[src/rtl/fb_pkg.sv]
// Shared framebuffer constants, render FSM state type and the fb_addr packing helper.
package fb_pkg;

    localparam int FB_H_RES = 640;
    localparam int FB_V_RES = 480;
    localparam int FB_PIX_W = 12;

    typedef enum logic [1:0] {
        IDLE      = 2'd0,
        CLEAR     = 2'd1,
        DRAW_KICK = 2'd2,
        DRAW      = 2'd3
    } render_state_t;

    // Packs {buffer_sel, pixel_addr}; the caller narrows the result to ADDR_W+1 bits.
    function automatic logic [31:0] fb_pack_addr(input logic sel, input logic [30:0] addr,
                                                 input int unsigned aw);
        return ({31'd0, sel} << aw) | {1'b0, addr};
    endfunction

endpackage

[src/rtl/fb_clear_cnt.sv]
// Clear address counter: walks 0..N-1 once per start, holding the address currently issued.
module fb_clear_cnt #(
    parameter int ADDR_W = 19,
    parameter int N      = 307200
) (
    input  logic              clk_sys,
    input  logic              srst_n,
    input  logic              i_start,
    output logic              o_busy,
    output logic              o_last,
    output logic [ADDR_W-1:0] o_next
);

    localparam logic [ADDR_W-1:0] LAST_ADDR = ADDR_W'(N - 1);

    logic [ADDR_W-1:0] r_cnt;
    logic              r_busy;

    // Load on start, then step once per cycle and stop at the terminal address.
    always_ff @(posedge clk_sys or negedge srst_n) begin
        if (!srst_n) begin
            r_cnt  <= '0;
            r_busy <= 1'b0;
        end else if (i_start) begin
            r_cnt  <= '0;
            r_busy <= 1'b1;
        end else if (r_busy) begin
            if (r_cnt == LAST_ADDR) begin
                r_busy <= 1'b0;
            end else begin
                r_cnt <= r_cnt + {{(ADDR_W-1){1'b0}}, 1'b1};
            end
        end else begin
            r_cnt  <= r_cnt;
            r_busy <= r_busy;
        end
    end

    assign o_busy = r_busy;
    assign o_last = r_busy && (r_cnt == LAST_ADDR);
    assign o_next = r_cnt + {{(ADDR_W-1){1'b0}}, 1'b1};

endmodule

[src/rtl/render_sequencer.sv]
// Back-buffer render sequencer owning the framebuffer write port.
// Define RENDER_SEQ_CLEAR_EN to clear each frame to bg_color before drawing.
module render_sequencer
    import fb_pkg::*;
#(
    parameter int H_RES  = FB_H_RES,
    parameter int V_RES  = FB_V_RES,
    parameter int PIX_W  = FB_PIX_W,
    parameter int ADDR_W = $clog2(H_RES * V_RES)
) (
    input  logic              clk_sys,
    input  logic              srst_n,
    input  logic              start_render,
    input  logic              back_sel,
    input  logic [PIX_W-1:0]  bg_color,
    output logic              render_idle,
    output logic              draw_start,
    output logic              draw_gnt,
    input  logic              draw_req,
    input  logic [ADDR_W-1:0] draw_addr,
    input  logic [PIX_W-1:0]  draw_data,
    input  logic              draw_done,
    output logic              fb_we,
    output logic [ADDR_W:0]   fb_addr,
    output logic [PIX_W-1:0]  fb_wdata,
    output logic              overrun,
    output logic [15:0]       oob_cnt
);

    localparam int unsigned N = H_RES * V_RES;

    render_state_t     r_state;
    render_state_t     w_state_nx;
    logic              r_sel;
    logic              w_we_nx;
    logic [ADDR_W:0]   w_addr_nx;
    logic [PIX_W-1:0]  w_wdata_nx;
    logic              w_accept;
    logic              w_in_range;
    logic              w_draw_oob;

    assign w_accept   = (r_state == IDLE) && start_render;
    assign w_in_range = 32'(draw_addr) < N;
    assign w_draw_oob = (r_state == DRAW) && draw_req && !w_in_range;

`ifdef RENDER_SEQ_CLEAR_EN
    logic [PIX_W-1:0]  r_bg;
    logic              w_clr_busy;
    logic              w_clr_last;
    logic [ADDR_W-1:0] w_clr_next;

    fb_clear_cnt #(.ADDR_W(ADDR_W), .N(N)) u_clear_cnt (
        .clk_sys (clk_sys),
        .srst_n  (srst_n),
        .i_start (w_accept),
        .o_busy  (w_clr_busy),
        .o_last  (w_clr_last),
        .o_next  (w_clr_next)
    );
`else
    logic w_unused_bg;
    assign w_unused_bg = ^bg_color;
`endif

    // Next state and next framebuffer write; the port is granted purely by state.
    always_comb begin
        w_state_nx = r_state;
        w_we_nx    = 1'b0;
        w_addr_nx  = fb_addr;
        w_wdata_nx = fb_wdata;
        case (r_state)
            IDLE: begin
                if (start_render) begin
`ifdef RENDER_SEQ_CLEAR_EN
                    w_state_nx = CLEAR;
                    w_we_nx    = 1'b1;
                    w_addr_nx  = (ADDR_W+1)'(fb_pack_addr(back_sel, 31'd0, ADDR_W));
                    w_wdata_nx = bg_color;
`else
                    w_state_nx = DRAW_KICK;
`endif
                end else begin
                    w_state_nx = IDLE;
                end
            end
            CLEAR: begin
`ifdef RENDER_SEQ_CLEAR_EN
                if (w_clr_busy && !w_clr_last) begin
                    w_we_nx    = 1'b1;
                    w_addr_nx  = (ADDR_W+1)'(fb_pack_addr(r_sel, 31'(w_clr_next), ADDR_W));
                    w_wdata_nx = r_bg;
                end else begin
                    w_state_nx = DRAW_KICK;
                end
`else
                w_state_nx = IDLE;
`endif
            end
            DRAW_KICK: w_state_nx = DRAW;
            DRAW: begin
                if (draw_req && w_in_range) begin
                    w_we_nx    = 1'b1;
                    w_addr_nx  = (ADDR_W+1)'(fb_pack_addr(r_sel, 31'(draw_addr), ADDR_W));
                    w_wdata_nx = draw_data;
                end else begin
                    w_we_nx = 1'b0;
                end
                if (draw_done) begin
                    w_state_nx = IDLE;
                end else begin
                    w_state_nx = DRAW;
                end
            end
            default: w_state_nx = IDLE;
        endcase
    end

    // State, latched frame parameters and all registered outputs.
    always_ff @(posedge clk_sys or negedge srst_n) begin
        if (!srst_n) begin
            r_state     <= IDLE;
            r_sel       <= 1'b0;
            render_idle <= 1'b1;
            draw_start  <= 1'b0;
            draw_gnt    <= 1'b0;
            fb_we       <= 1'b0;
            fb_addr     <= '0;
            fb_wdata    <= '0;
            overrun     <= 1'b0;
            oob_cnt     <= 16'd0;
        end else begin
            r_state     <= w_state_nx;
            render_idle <= (w_state_nx == IDLE);
            draw_start  <= (w_state_nx == DRAW_KICK);
            draw_gnt    <= (w_state_nx == DRAW);
            fb_we       <= w_we_nx;
            fb_addr     <= w_addr_nx;
            fb_wdata    <= w_wdata_nx;
            overrun     <= start_render && (r_state != IDLE);
            if (w_accept) begin
                r_sel <= back_sel;
            end
            if (w_draw_oob && (oob_cnt != 16'hFFFF)) begin
                oob_cnt <= oob_cnt + 16'd1;
            end
        end
    end

`ifdef RENDER_SEQ_CLEAR_EN
    // Clear colour is captured together with the buffer select.
    always_ff @(posedge clk_sys or negedge srst_n) begin
        if (!srst_n) begin
            r_bg <= '0;
        end else if (w_accept) begin
            r_bg <= bg_color;
        end else begin
            r_bg <= r_bg;
        end
    end
`endif

endmodule
[config.mk]
export PLATFORM = ihp-sg13g2
export DESIGN_NAME = render_sequencer
export DESIGN_NICKNAME = d
export VERILOG_FILES = /design/src/rtl/fb_pkg.sv /design/src/rtl/fb_clear_cnt.sv /design/src/rtl/render_sequencer.sv
export SDC_FILE = /design/constraint.sdc
export NUM_CORES = 1
export LEC_CHECK = 0
export ABC_CLOCK_PERIOD_IN_PS = 1400
export BUFFER_PORTS_ARGS = -buffer_cell sg13g2_buf_4
export CAP_MARGIN = 5
export CORE_MARGIN = 25
export CORE_UTILIZATION = 50
export CTS_BUF_LIST = sg13g2_buf_4 sg13g2_buf_8
export CTS_CLUSTER_SIZE = 6
export DETAILED_ROUTE_END_ITERATION = 12
export HOLD_SLACK_MARGIN = 0.08
export PLACE_DENSITY = 0.87
export SYNTH_ARGS = -nofsm -noshare
export SYNTH_HDL_FRONTEND = slang
export SYNTH_HIERARCHICAL = 1
export SYNTH_SLANG_ARGS = --single-unit
export TNS_END_PERCENT = 100
[constraint.sdc]
create_clock -name clk_sys -period 1.4 [get_ports clk_sys]
set_clock_uncertainty 0.1 [all_clocks]
set_input_delay 0.21 -clock clk_sys [delete_from_list [all_inputs] [get_ports clk_sys]]
set_output_delay 0.21 -clock clk_sys [all_outputs]
set_load 0.01 [all_outputs]
==> PnR_summary.wiki, run 1 <==
{| class="wikitable"
! Metric !! Value
|-
| Core area || around 7800 um2
|-
| Total leakage power || around 170 nW
|-
| Setup TNS after final layout || 0 ns
|-
| Final setup violation count || 0
|-
| Delay of the slowest cell on the worst path || 0.37 ns
|-
| WP data required || 1.41 ns
|-
| Buffers on Ports || 89
|-
| CP Class || input pin to flip-flop
|-
| Outcome || finished clean
|-
| Register area share after synthesis || ~66%
|-
| Number of flip-flops and latches in the synthesized netlist || 55
|-
| Peak clock frequency supported by timing || 750 MHz
|-
| Root buffer cell || sg13g2_buf_4
|-
| N_diodes || 0
|-
| Setup WS pre-CTS || ~0.023 ns
|-
| Syn. warnings || 3
|-
| Number of global-route vias before repair || 1829
|-
| Number of I/O pins || ~100
|-
| Max-cap violations || 0
|-
| Parity-gate share of the synthesized area counting xor and xnor cells || 4.27%
|-
| CTS buffer count || 9
|-
| Syn Area/Cell || 25.8 um2
|-
| Die Outline Area || between 15000 and 20000 um2
|-
| Routed WL per cell || around 31 um
|-
| Slowest library cell on the worst path || sg13g2_dlygate4sd3_1
|-
| Max Transition Viols Final || 0
|-
| Fin crit share || around 95%
|-
| Cell Area, Placed || 5440 um2
|-
| Die extent in y || 140 um
|-
| Level count of the clock H-tree || 3
|-
| Fin crit period || 1.33 ns
|-
| Number of routed nets with antenna violations || 0
|-
| Clock buffer depth || 2
|-
| Count of TritonRoute iterations in the first routing pass || 4
|-
| Clock tree from TritonCTS || done
|-
| Tap Count || 0
|-
| Global-route wire length before repair || 14100 um
|-
| Endpoint type of the worst setup path || flip-flop
|-
| Number of filler cells placed in the layout || ~270
|-
| Post-synthesis mux area share || between 10% and 20%
|-
| Reg clk slew, reported paths || 0.05 ns
|-
| Die X-Extent || approximately 140 um
|-
| Final standard cell area without fillers || 6170 um2
|-
| Distinct cells, synth || 25
|-
| Overflow after GRT || 0
|-
| Worst hold slack || 0.165 ns
|-
| Setup ws final || 0.0663 ns
|-
| Compound-gate portion of the synthesized area || 2.31%
|-
| Worst-margin pin slew || 0.233 ns
|-
| Worst Path Arrival || 1.35 ns
|-
| Number of remaining DRC errors || 0
|-
| Class of the tightest hold or removal check || input pin to flip-flop
|-
| Iteration-0 DRC Markers || 77
|-
| Instance count of the mapped netlist || 158
|-
| Area of the mapped netlist || 4080 um2
|-
| GRT Resource Usage Total || 6.57%
|-
| Total number of vias || approximately 1.7k
|-
| Number of max-fanout violations in the final report || 0
|-
| Antenna violations before repair || 0
|-
| CP cell instances || dlygate4sd3_1, buf_4, nand2b_2, nand2_1, a21oi_2, buf_2, mux2_1
|-
| Initial core utilization || between 50% and 60%
|-
| Max-slew headroom || 90.7%
|-
| Number of vias per cell after detailed routing || 5.50
|-
| Maximum ir drop on the vdd rail || roughly 4000 uV
|-
| Post-Synthesis Net Count || ~210
|-
| Final HPWL DP || 7270 um
|-
| Pin count of the biggest net entering global routing || 9
|-
| Fraction of final layout cells sized beyond drive strength 1 || a little over a third
|-
| Unrepaired setup endpoints after global routing || no
|-
| Share of synthesized cell area in and, or, nand and nor gates || 8.68%
|-
| Clock insertion delay at the later pin of the skew report || 0.22 ns
|-
| FF-to-FF setup slack || around 0.11 ns
|-
| Number of nets in the finished design || 361
|-
| Placer's final routability congestion estimate || between 0.5 and 0.6
|-
| Areal power density over the cells || approximately 830 nW/um2
|-
| Dominant combinational cell family by area after synthesis || multiplexers
|-
| Largest fanout of any net on the critical path || 8
|-
| Final hold vios || 0
|-
| Num Clock Sinks || 55
|-
| Cell Rows || 23
|-
| Critical path launch point type || input pin
|-
| Area growth from synthesis to final layout || 51.3%
|-
| Total Routed Length || between 9000 and 10000 um
|}
==> synthesized netlist by cell type (all sizes together) <==
cell type | count | share of area [%]
and3 | 3 | 0.94
mux2 | 35 | 16
and2 | 2 | 0.45
nand3 | 8 | 1.8
xnor2 | 11 | 3.9
nand2b | 3 | 0.80
nor3 | 1 | 0.22
a221oi | 1 | 0.36
and4 | 3 | 1.1
buf | 4 | 2.1
nor2b | 1 | 0.22
xor2 | 1 | 0.36
nor2 | 2 | 0.36
a21oi | 4 | 1.2
o21ai | 1 | 0.22
nand4 | 4 | 1.1
a22oi | 1 | 0.27
inv | 7 | 0.94
a21o | 1 | 0.31
nand2 | 10 | 1.8
dfrbpq | 55 | 66
==> registers in the layout, indices dropped and copies added (netlist names) <==
| register | cells |
|---|---|
| fb_addr | 20 |
| oob_cnt | 16 |
| fb_wdata | 12 |
| r_state | 2 |
| draw_start | 1 |
| fb_we | 1 |
| overrun | 1 |
| r_sel | 1 |
| render_idle | 1 |
==> report_power, final <==
| part | total (W) | switching, W | internal, W |
|---|---|---|---|
| Clock | 0.000557 | 0.000318 | 0.000239 |
| Combinational | 0.00140 | 0.000500 | 0.000897 |
| Sequential | 0.00314 | 0.000243 | 0.00290 |
| Total | 0.00509 | 0.00106 | 0.00403 |
==> critical path: cells and delay by family <==
kind	cells	cell delay [ns]
buffers and inverters	3	0.65
muxes	1	0.19
AOI/OAI and AO/OA	1	0.18
and+or+nand+nor	2	0.12
==> timing repair <==
| action | 4_1_cts | 5_1_grt |
|---|---|---|
| hold buffers | 30 | 5 |
| endpoints found under the hold margin | 31 | 5 |
| endpoints found under the setup margin | 0 | 14 |
| resized for setup | 0 | 1 |
| setup buffers | 0 | 3 |
==> per-stage QoR <==
step           util, %  std cells  power, W
6_report          79.0        311   0.00509
5_1_grt           79.0        311   0.00530
4_1_cts           77.7        303   0.00508
3_5_place_dp      69.7        263   0.00449
3_3_place_gp      69.7        263   0.00443
2_1_floorplan        -        158   0.00360
==> worst paths after layout <==
check / from / end / depth (start not counted)
hold / removal: draw_addr[17] / fb_addr[18]$_DFFE_PN0P_ / 4
max in group asynchronous: srst_n / fb_we$_DFF_PN0_ / 4
setup / recovery: draw_addr[15] / fb_wdata[8]$_DFFE_PN0P_ / 7
min in group asynchronous: srst_n / oob_cnt[12]$_DFFE_PN0P_ / 2
hold reg to reg: oob_cnt[11]$_DFFE_PN0P_ / oob_cnt[11]$_DFFE_PN0P_ / 1
setup reg to reg: oob_cnt[0]$_DFFE_PN0P_ / oob_cnt[8]$_DFFE_PN0P_ / 6
==> area by class of cell <==
| class | instances | area [um2] | area share, % |
|---|---|---|---|
| clock buffer | 9 | 131 | 2.12 |
| clock inverter | 1 | 5.44 | 0.0883 |
| multi-input combinational | 92 | 1260 | 20.4 |
| sequential | 55 | 2690 | 43.7 |
| timing repair buffer | 147 | 2040 | 33.1 |
| inverter | 7 | 38.1 | 0.618 |
==> per-layer routing <==
metal	wire, um	GRT usage (%)
Metal2	5470	17.2
Metal5	0	0
Metal3	4130	9.96
Metal4	22	0
==> cell usage in the layout, fill, tap and decap left out, types with 3 or more instances in the layout <==
master                 n
sg13g2_nand4_1         4
sg13g2_inv_1           8
sg13g2_and4_1          3
sg13g2_xnor2_1        11
sg13g2_buf_4          98
sg13g2_dfrbpq_1       55
sg13g2_buf_2           6
sg13g2_dlygate4sd3_1  35
sg13g2_buf_1          17
sg13g2_nand3_1         8
sg13g2_nand2_1        10
sg13g2_mux2_1         35
==> kinds of logic after synthesis <==
logic type	Yosys count
xor gates and xnor gates	12
and+or+nand+nor	37
muxes	35
AOI/OAI and AO/OA	8
buffers and inverters	11
DFF	55
No activity file was read; power rests on OpenSTA's default activity.
==> inputs of run 2 (changes only) <==
- RECOVER_POWER: unset -> 50
==> run 2 against run 1 <==
  * Sequential share of layout area is 2.4 points higher
  * Critical endpoint unchanged
  * Largest power group unchanged
  * Highest routed layer unchanged
  * Register-to-register slack better by 0.02 ns
  * Fmax is 0.25% higher
  * Core utilization is 4.1 points lower
  * Die area stayed put
==> PnR_summary.wiki, run 2 (synthesis results as in run 1) <==
{| class="wikitable"
! Metric !! Value
|-
| Outcome || finished clean
|-
| Total leakage power || 175 nW (+4.0%)
|-
| Number of I/O pins || 102 (unchanged)
|-
| Initial core utilization || 52.2% (unchanged)
|-
| Worst hold path stage count || 4 (unchanged)
|-
| Iteration-0 DRC Markers || 79 (+2.6%)
|-
| FF-to-FF setup slack || 0.13 ns (+0.02 ns)
|-
| Number of vias per cell after detailed routing || 5.55 (+0.99%)
|-
| Overall power after layout || 0.00475 W (-6.8%)
|-
| Reg clk slew, reported paths || 0.05 ns (about the same)
|-
| Tap Count || 0 (unchanged)
|-
| Fin crit period || 1.33 ns (-0.00329 ns)
|-
| Max-slew headroom || 90.8% (+0.11 points)
|-
| Largest fanout of any net on the critical path || 8 (unchanged)
|-
| Num Clock Sinks || 55 (unchanged)
|-
| CP Class || input pin to flip-flop
|-
| Final hold vios || 0 (unchanged)
|-
| Peak clock frequency supported by timing || 752 MHz (+0.25%)
|-
| CTS buffer count || 9 (unchanged)
|-
| Biggest registers after layout || fb_addr: 20 flops, oob_cnt: 16 flops, fb_wdata: 12 flops
|-
| Count of TritonRoute iterations in the first routing pass || 4 (unchanged)
|-
| R2R cell count || 6 (unchanged)
|-
| Core area || 7800 um2 (unchanged)
|-
| Pin count of the biggest net entering global routing || 9 (unchanged)
|-
| Global-route wire length before repair || 14100 um (unchanged)
|-
| HP Start || draw_addr[17]
|-
| Register with the most flip-flops || fb_addr
|-
| Critical path launch point type || input pin
|-
| Antenna violations before repair || 0 (unchanged)
|-
| Final HPWL DP || 7270 um (unchanged)
|-
| N_diodes || 0 (unchanged)
|-
| Class of the tightest hold or removal check || input pin to flip-flop
|-
| Origin of the critical flop-to-flop path || oob_cnt[0]$_DFFE_PN0P_
|-
| Max reg flops || 20 (unchanged)
|-
| Number of max-fanout violations in the final report || 0 (unchanged)
|-
| Unrepaired setup endpoints after global routing || no
|-
| Level count of the clock H-tree || 3 (unchanged)
|-
| Overflow after GRT || 0 (unchanged)
|-
| WP data required || 1.41 ns (about the same)
|-
| Clock insertion delay at the later pin of the skew report || 0.22 ns (about the same)
|-
| Worst-margin pin slew || 0.230 ns (-0.00274 ns)
|-
| Worst Path Arrival || 1.34 ns (about the same)
|-
| Setup TNS after final layout || 0 ns (unchanged)
|-
| Number of routed nets with antenna violations || 0 (unchanged)
|-
| Max Transition Viols Final || 0 (unchanged)
|-
| Most frequent standard cell in the layout excluding fill and tap cells || sg13g2_buf_1
|-
| Metal2 demand-to-capacity share in global routing || 17.2% (unchanged)
|-
| Number of nets in the finished design || 361 (unchanged)
|-
| Critical register-to-register path endpoint || oob_cnt[8]$_DFFE_PN0P_
|-
| Final standard cell area without fillers || 5850 um2 (-5.2%)
|-
| Clock buffer depth || 2 (unchanged)
|-
| Destination of the worst hold path || fb_addr[18]$_DFFE_PN0P_
|-
| Die extent in y || 140 um (unchanged)
|-
| Routed WL per cell || 31.1 um (+0.42%)
|-
| Areal power density over the cells || 812 nW/um2 (-1.7%)
|-
| Max-cap violations || 0 (unchanged)
|-
| Area growth from synthesis to final layout || 43.5%
|-
| Cell Area, Placed || 5440 um2 (unchanged)
|-
| Placer's final routability congestion estimate || 0.583 (unchanged)
|-
| Metal4 Resource Use GR || 0% (unchanged)
|-
| Die Outline Area || 19700 um2 (unchanged)
|-
| Buffers on Ports || 89 (unchanged)
|-
| Cell Rows || 23 (unchanged)
|-
| Endpoint type of the worst setup path || flip-flop
|-
| Metal3 track utilization from global routing || 9.96% (unchanged)
|-
| Fraction of final layout cells sized beyond drive strength 1 || 17.4% (-18 points)
|-
| Amount of wire on Metal3 after detailed routing || 4190 um (+1.3%)
|-
| Number of remaining DRC errors || 0 (unchanged)
|-
| Total number of vias || 1726 (+0.99%)
|-
| Length of routed wiring on Metal2 || 5430 um (-0.68%)
|-
| Fin crit share || 95.0% (-0.23 points)
|-
| Root buffer cell || sg13g2_buf_4
|-
| Metal4 wirelength from detailed routing || 47 um (+110%)
|-
| Total Routed Length || 9670 um (+0.42%)
|-
| Die X-Extent || 140 um (unchanged)
|-
| Final setup violation count || 0 (unchanged)
|-
| Most heavily used metal layer in global routing || Metal2
|-
| Maximum ir drop on the vdd rail || 4300 uV (+7.6%)
|-
| Commonest non-fill, non-tap cells in the layout || 62 x sg13g2_buf_1, 55 x sg13g2_dfrbpq_1, 44 x sg13g2_buf_4, 35 x sg13g2_mux2_1, 35 x sg13g2_dlygate4sd3_1
|-
| GRT Resource Usage Total || 6.57% (unchanged)
|-
| Clock tree from TritonCTS || done
|-
| Number of global-route vias before repair || 1829 (unchanged)
|-
| Worst hold slack || 0.163 ns (-0.00265 ns)
|}
==> run 2: through the flow <==
stage / setup WS, ns / instances / util [%]
6_report: 0.0696 / 311 / 74.9
5_1_grt: 0.0135 / 311 / 74.9
4_1_cts: 0.0182 / 303 / 77.7
3_5_place_dp: 0.0235 / 263 / 69.7
3_3_place_gp: 0.0457 / 263 / 69.7
2_1_floorplan: 0.204 / 158 / -
==> run 2: what timing repair did <==
action                                  CTS  global route
hold endpoints to repair                 31             5
resized for setup                         0             1
hold buffers                             30             5
setup buffers                             0             3
endpoints found under the setup margin    0            14
==> run 2: how the worst max path moves through the flow <==
stage	cells past startpoint	slack, ns	from	end
floorplan	6	0.20	oob_cnt[0]$_DFFE_PN0P_	oob_cnt[8]$_DFFE_PN0P_
global placement	7	0.05	draw_addr[13]	fb_wdata[2]$_DFFE_PN0P_
detailed placement	7	0.02	draw_addr[13]	oob_cnt[8]$_DFFE_PN0P_
CTS	7	0.02	draw_addr[15]	oob_cnt[8]$_DFFE_PN0P_
global route	7	0.01	draw_addr[15]	fb_wdata[1]$_DFFE_PN0P_
finish	7	0.07	draw_addr[15]	fb_wdata[8]$_DFFE_PN0P_
==> run 2: cell type report <==
class                   instances  area, um2
clock inverters                 1       5.44
repair buffers                147       1720
multi-input cells              92       1260
flip-flops and latches         55       2690
clock buffers                   9        131
fillers                       301       1960
inverters                       7       38.1
==> run 2: critical path: stages <==
cell                  delay [ns]
sg13g2_dlygate4sd3_1        0.37
sg13g2_buf_4                0.08
sg13g2_nand2b_2             0.05
sg13g2_nand2_1              0.07
sg13g2_a21oi_2              0.17
sg13g2_buf_2                0.20
sg13g2_mux2_1               0.19
==> run 2: layer usage <==
metal / part of all wire, % / vias to the layer above
Metal2: 56 / 812
Metal3: 43 / 15
Metal5: 0 / -
Metal1: - / 899
Metal4: 0.49 / 0
==> run 2: report_power, final <==
part | switching [W] | internal [W] | total (W)
combinational | 0.000496 | 0.000595 | 0.00109
clock | 0.000315 | 0.000239 | 0.000555
sequential | 0.000205 | 0.00290 | 0.00310
total | 0.00102 | 0.00373 | 0.00475
==> inputs of run 3 (changes only) <==
- REMOVE_ABC_BUFFERS: unset -> 1
==> run 3 against run 2 <==
  * Worst hold slack is essentially flat
  * First-iteration DRC count grew 34%
  * Routed wire length grew 4.1%
  * Setup slack gained 0.012 ns
  * Global-route usage grew 0.48 points
  * Die area is the same
  * Sequential share of layout area shrank 0.94 points
  * Combinational power grew 16%
  * Via count grew 1.0%
  * Non-clock buffer count shrank 6
==> PnR_summary.wiki, run 3 (synthesis results as in run 1) <==
{| class="wikitable"
! Metric !! Value
|-
| Die extent in y || 140 um (unchanged)
|-
| Clock tree from TritonCTS || done
|-
| Number of filler cells placed in the layout || 286 (-5.0%)
|-
| Number of max-fanout violations in the final report || 0 (unchanged)
|-
| Commonest non-fill, non-tap cells in the layout || 75 x sg13g2_buf_4, 55 x sg13g2_dfrbpq_1, 36 x sg13g2_buf_1, 35 x sg13g2_mux2_1, 34 x sg13g2_dlygate4sd3_1
|-
| Most frequent standard cell in the layout excluding fill and tap cells || sg13g2_buf_4
|-
| Reg clk slew, reported paths || 0.05 ns (about the same)
|-
| Total number of vias || 1744 (+1.0%)
|-
| Proportion of power drawn by flip-flops and latches || 63.3% (-2.0 points)
|-
| Number of global-route vias before repair || 1851 (+1.2%)
|-
| GRT Resource Usage Total || 7.05% (+0.48 points)
|-
| Fin crit share || 94.2% (-0.87 points)
|-
| Antenna violations before repair || 0 (unchanged)
|-
| Number of routed nets with antenna violations || 0 (unchanged)
|-
| Peak clock frequency supported by timing || 759 MHz (+0.92%)
|-
| Unrepaired setup endpoints after global routing || no
|-
| Root buffer cell || sg13g2_buf_4
|-
| Clock buffer depth || 2 (unchanged)
|-
| Worst hold slack || 0.163 ns (+0.000376 ns)
|-
| Switching Share || 21.5% (+0.055 points)
|-
| Critical path launch point type || flip-flop
|-
| Initial core utilization || 52.2% (unchanged)
|-
| Largest fanout of any net on the critical path || 7 (-1)
|-
| Outcome || finished clean
|-
| Max-cap violations || 0 (unchanged)
|-
| Internal power || 0.00387 W (+3.8%)
|-
| Delay of the slowest cell on the worst path || 0.25 ns (-0.12 ns)
|-
| Die Outline Area || 19700 um2 (unchanged)
|-
| Placer's final routability congestion estimate || 0.596 (+2.2%)
|-
| Maximum ir drop on the vdd rail || 9100 uV (+110%)
|-
| Count of TritonRoute iterations in the first routing pass || 4 (unchanged)
|-
| Areal power density over the cells || 827 nW/um2 (+1.8%)
|-
| Cell Rows || 23 (unchanged)
|-
| Pin count of the biggest net entering global routing || 9 (unchanged)
|-
| Final setup violation count || 0 (unchanged)
|-
| Library cell appearing most often on the critical path || sg13g2_and4_1
|-
| Biggest registers after layout || fb_addr: 20 flops, oob_cnt: 16 flops, fb_wdata: 12 flops
|-
| Slowest library cell on the worst path || sg13g2_dfrbpq_1
|-
| Register with the most flip-flops || fb_addr
|-
| Class of the tightest hold or removal check || input pin to flip-flop
|-
| Net Switching || 0.00106 W (+4.1%)
|-
| Origin of the critical flop-to-flop path || oob_cnt[5]$_DFFE_PN0P_
|-
| Worst-margin pin slew || 0.231 ns (+0.00124 ns)
|-
| Tap Count || 0 (unchanged)
|-
| Final hold vios || 0 (unchanged)
|-
| Proportion of power drawn by the clock network || 11.1% (-0.6 points)
|-
| Number of nets in the finished design || 355 (-1.7%)
|-
| Level count of the clock H-tree || 3 (unchanged)
|-
| Core area || 7800 um2 (unchanged)
|-
| FF-to-FF setup slack || 0.08 ns (-0.05 ns)
|-
| N_diodes || 0 (unchanged)
|-
| Global-route wire length before repair || 14700 um (+4.9%)
|-
| Number of vias per cell after detailed routing || 5.72 (+3.0%)
|-
| Worst setup endpoint || oob_cnt[8]$_DFFE_PN0P_
|-
| WP data required || 1.40 ns (about the same)
|-
| Critical register-to-register path endpoint || oob_cnt[8]$_DFFE_PN0P_
|-
| CP Class || flip-flop to flip-flop
|-
| Fin crit period || 1.32 ns (-0.0122 ns)
|-
| Clock insertion delay at the later pin of the skew report || 0.23 ns (about the same)
|-
| Number of I/O pins || 102 (unchanged)
|-
| CP Launch Point || oob_cnt[5]$_DFFE_PN0P_
|-
| Fraction of final layout cells sized beyond drive strength 1 || 26.2% (+8.9 points)
|-
| Endpoint type of the worst setup path || flip-flop
|-
| Buffers on Ports || 89 (unchanged)
|-
| Routed WL per cell || 33.0 um (+6.1%)
|-
| Worst Path Arrival || 1.31 ns (-0.03 ns)
|-
| Setup WS pre-CTS || 0.00634 ns (-0.0172 ns)
|-
| Overflow after GRT || 0 (unchanged)
|-
| Worst hold path stage count || 4 (unchanged)
|-
| Iteration-0 DRC Markers || 106 (+34%)
|-
| Total leakage power || 175 nW (about the same)
|-
| Final HPWL DP || 7310 um (+0.59%)
|-
| Max Transition Viols Final || 0 (unchanged)
|-
| Die X-Extent || 140 um (unchanged)
|-
| Max-slew headroom || 90.8% (about the same)
|-
| R2R cell count || 6 (unchanged)
|-
| CTS buffer count || 9 (unchanged)
|-
| Num Clock Sinks || 55 (unchanged)
|-
| Number of remaining DRC errors || 0 (unchanged)
|-
| Setup ws final || 0.0817 ns (+0.0122 ns)
|-
| Area growth from synthesis to final layout || 46.4%
|-
| Combinational power share || 25.6% (+2.6 points)
|-
| CP cell instances || and4_1, and4_1, a221oi_1, buf_2, nand4_1, xnor2_1
|-
| Max reg flops || 20 (unchanged)
|-
| Total Routed Length || 10100 um (+4.1%)
|}
## run 3: through the flow
step	instances	power (W)	instance area (um2)	utilization [%]	setup TNS [ns]
after floorplan	154	0.00358	3990	-	-1.96
after global placement	261	0.00444	5410	69.4	0
final	305	0.00493	5970	76.5	0
after global routing	305	0.00515	5970	76.5	0
after CTS	305	0.00509	6110	78.2	0
after detailed placement	261	0.00448	5410	69.4	0
## run 3: final cells by class
| cell class | instances | area, um2 | area share (%) |
|---|---|---|---|
| clock inverters | 1 | 5.44 | 0.0912 |
| flip-flops and latches | 55 | 2690 | 45.2 |
| inverters | 7 | 38.1 | 0.638 |
| multi-input cells | 92 | 1260 | 21.1 |
| clock buffers | 9 | 131 | 2.19 |
| repair buffers | 141 | 1840 | 30.9 |
## run 3: per-layer routing
| metal | wire length (um) | global-route usage (%) | vias up |
|---|---|---|---|
| Metal3 | 4680 | 11.4 | 20 |
| Metal4 | 187 | 0.212 | 0 |
| Metal2 | 5190 | 17.3 | 834 |
| Metal5 | 0 | 0 | - |
| Metal1 | - | - | 890 |
## run 3: worst max-delay path: cells and delay by family, from the launching register on
kind                   cells  cell delay [ns]
buffers and inverters      1             0.14
AND/OR/NAND/NOR            3             0.49
flip-flops                 1             0.25
AO/OA/AOI/OAI              1             0.09
XOR/XNOR                   1             0.10
## run 3: worst min path at each step
stage,from,endpoint
final,draw_addr[17],fb_addr[18]$_DFFE_PN0P_
after global routing,draw_addr[17],fb_addr[18]$_DFFE_PN0P_
after CTS,draw_addr[17],fb_addr[18]$_DFFE_PN0P_
after detailed placement,oob_cnt[10]$_DFFE_PN0P_,oob_cnt[10]$_DFFE_PN0P_
after global placement,oob_cnt[10]$_DFFE_PN0P_,oob_cnt[10]$_DFFE_PN0P_
after floorplan,r_state[1]$_DFF_PN0_,r_state[0]$_DFF_PN0_
## run 3: power groups by stage
stage | clock network (W) | logic [W] | registers (W)
final | 0.000549 | 0.00126 | 0.00312
after global routing | 0.000615 | 0.00136 | 0.00317
after CTS | 0.000562 | 0.00141 | 0.00312
after detailed placement | 0 | 0.00134 | 0.00315
after global placement | 0 | 0.00131 | 0.00313
after floorplan | 0 | 0.000385 | 0.00320
## run 3: what timing repair did
item	CTS	global route
setup endpoints to repair	0	5
hold buffers	34	0
endpoints found under the hold margin	35	0
resized for setup	0	1
setup buffers	0	0
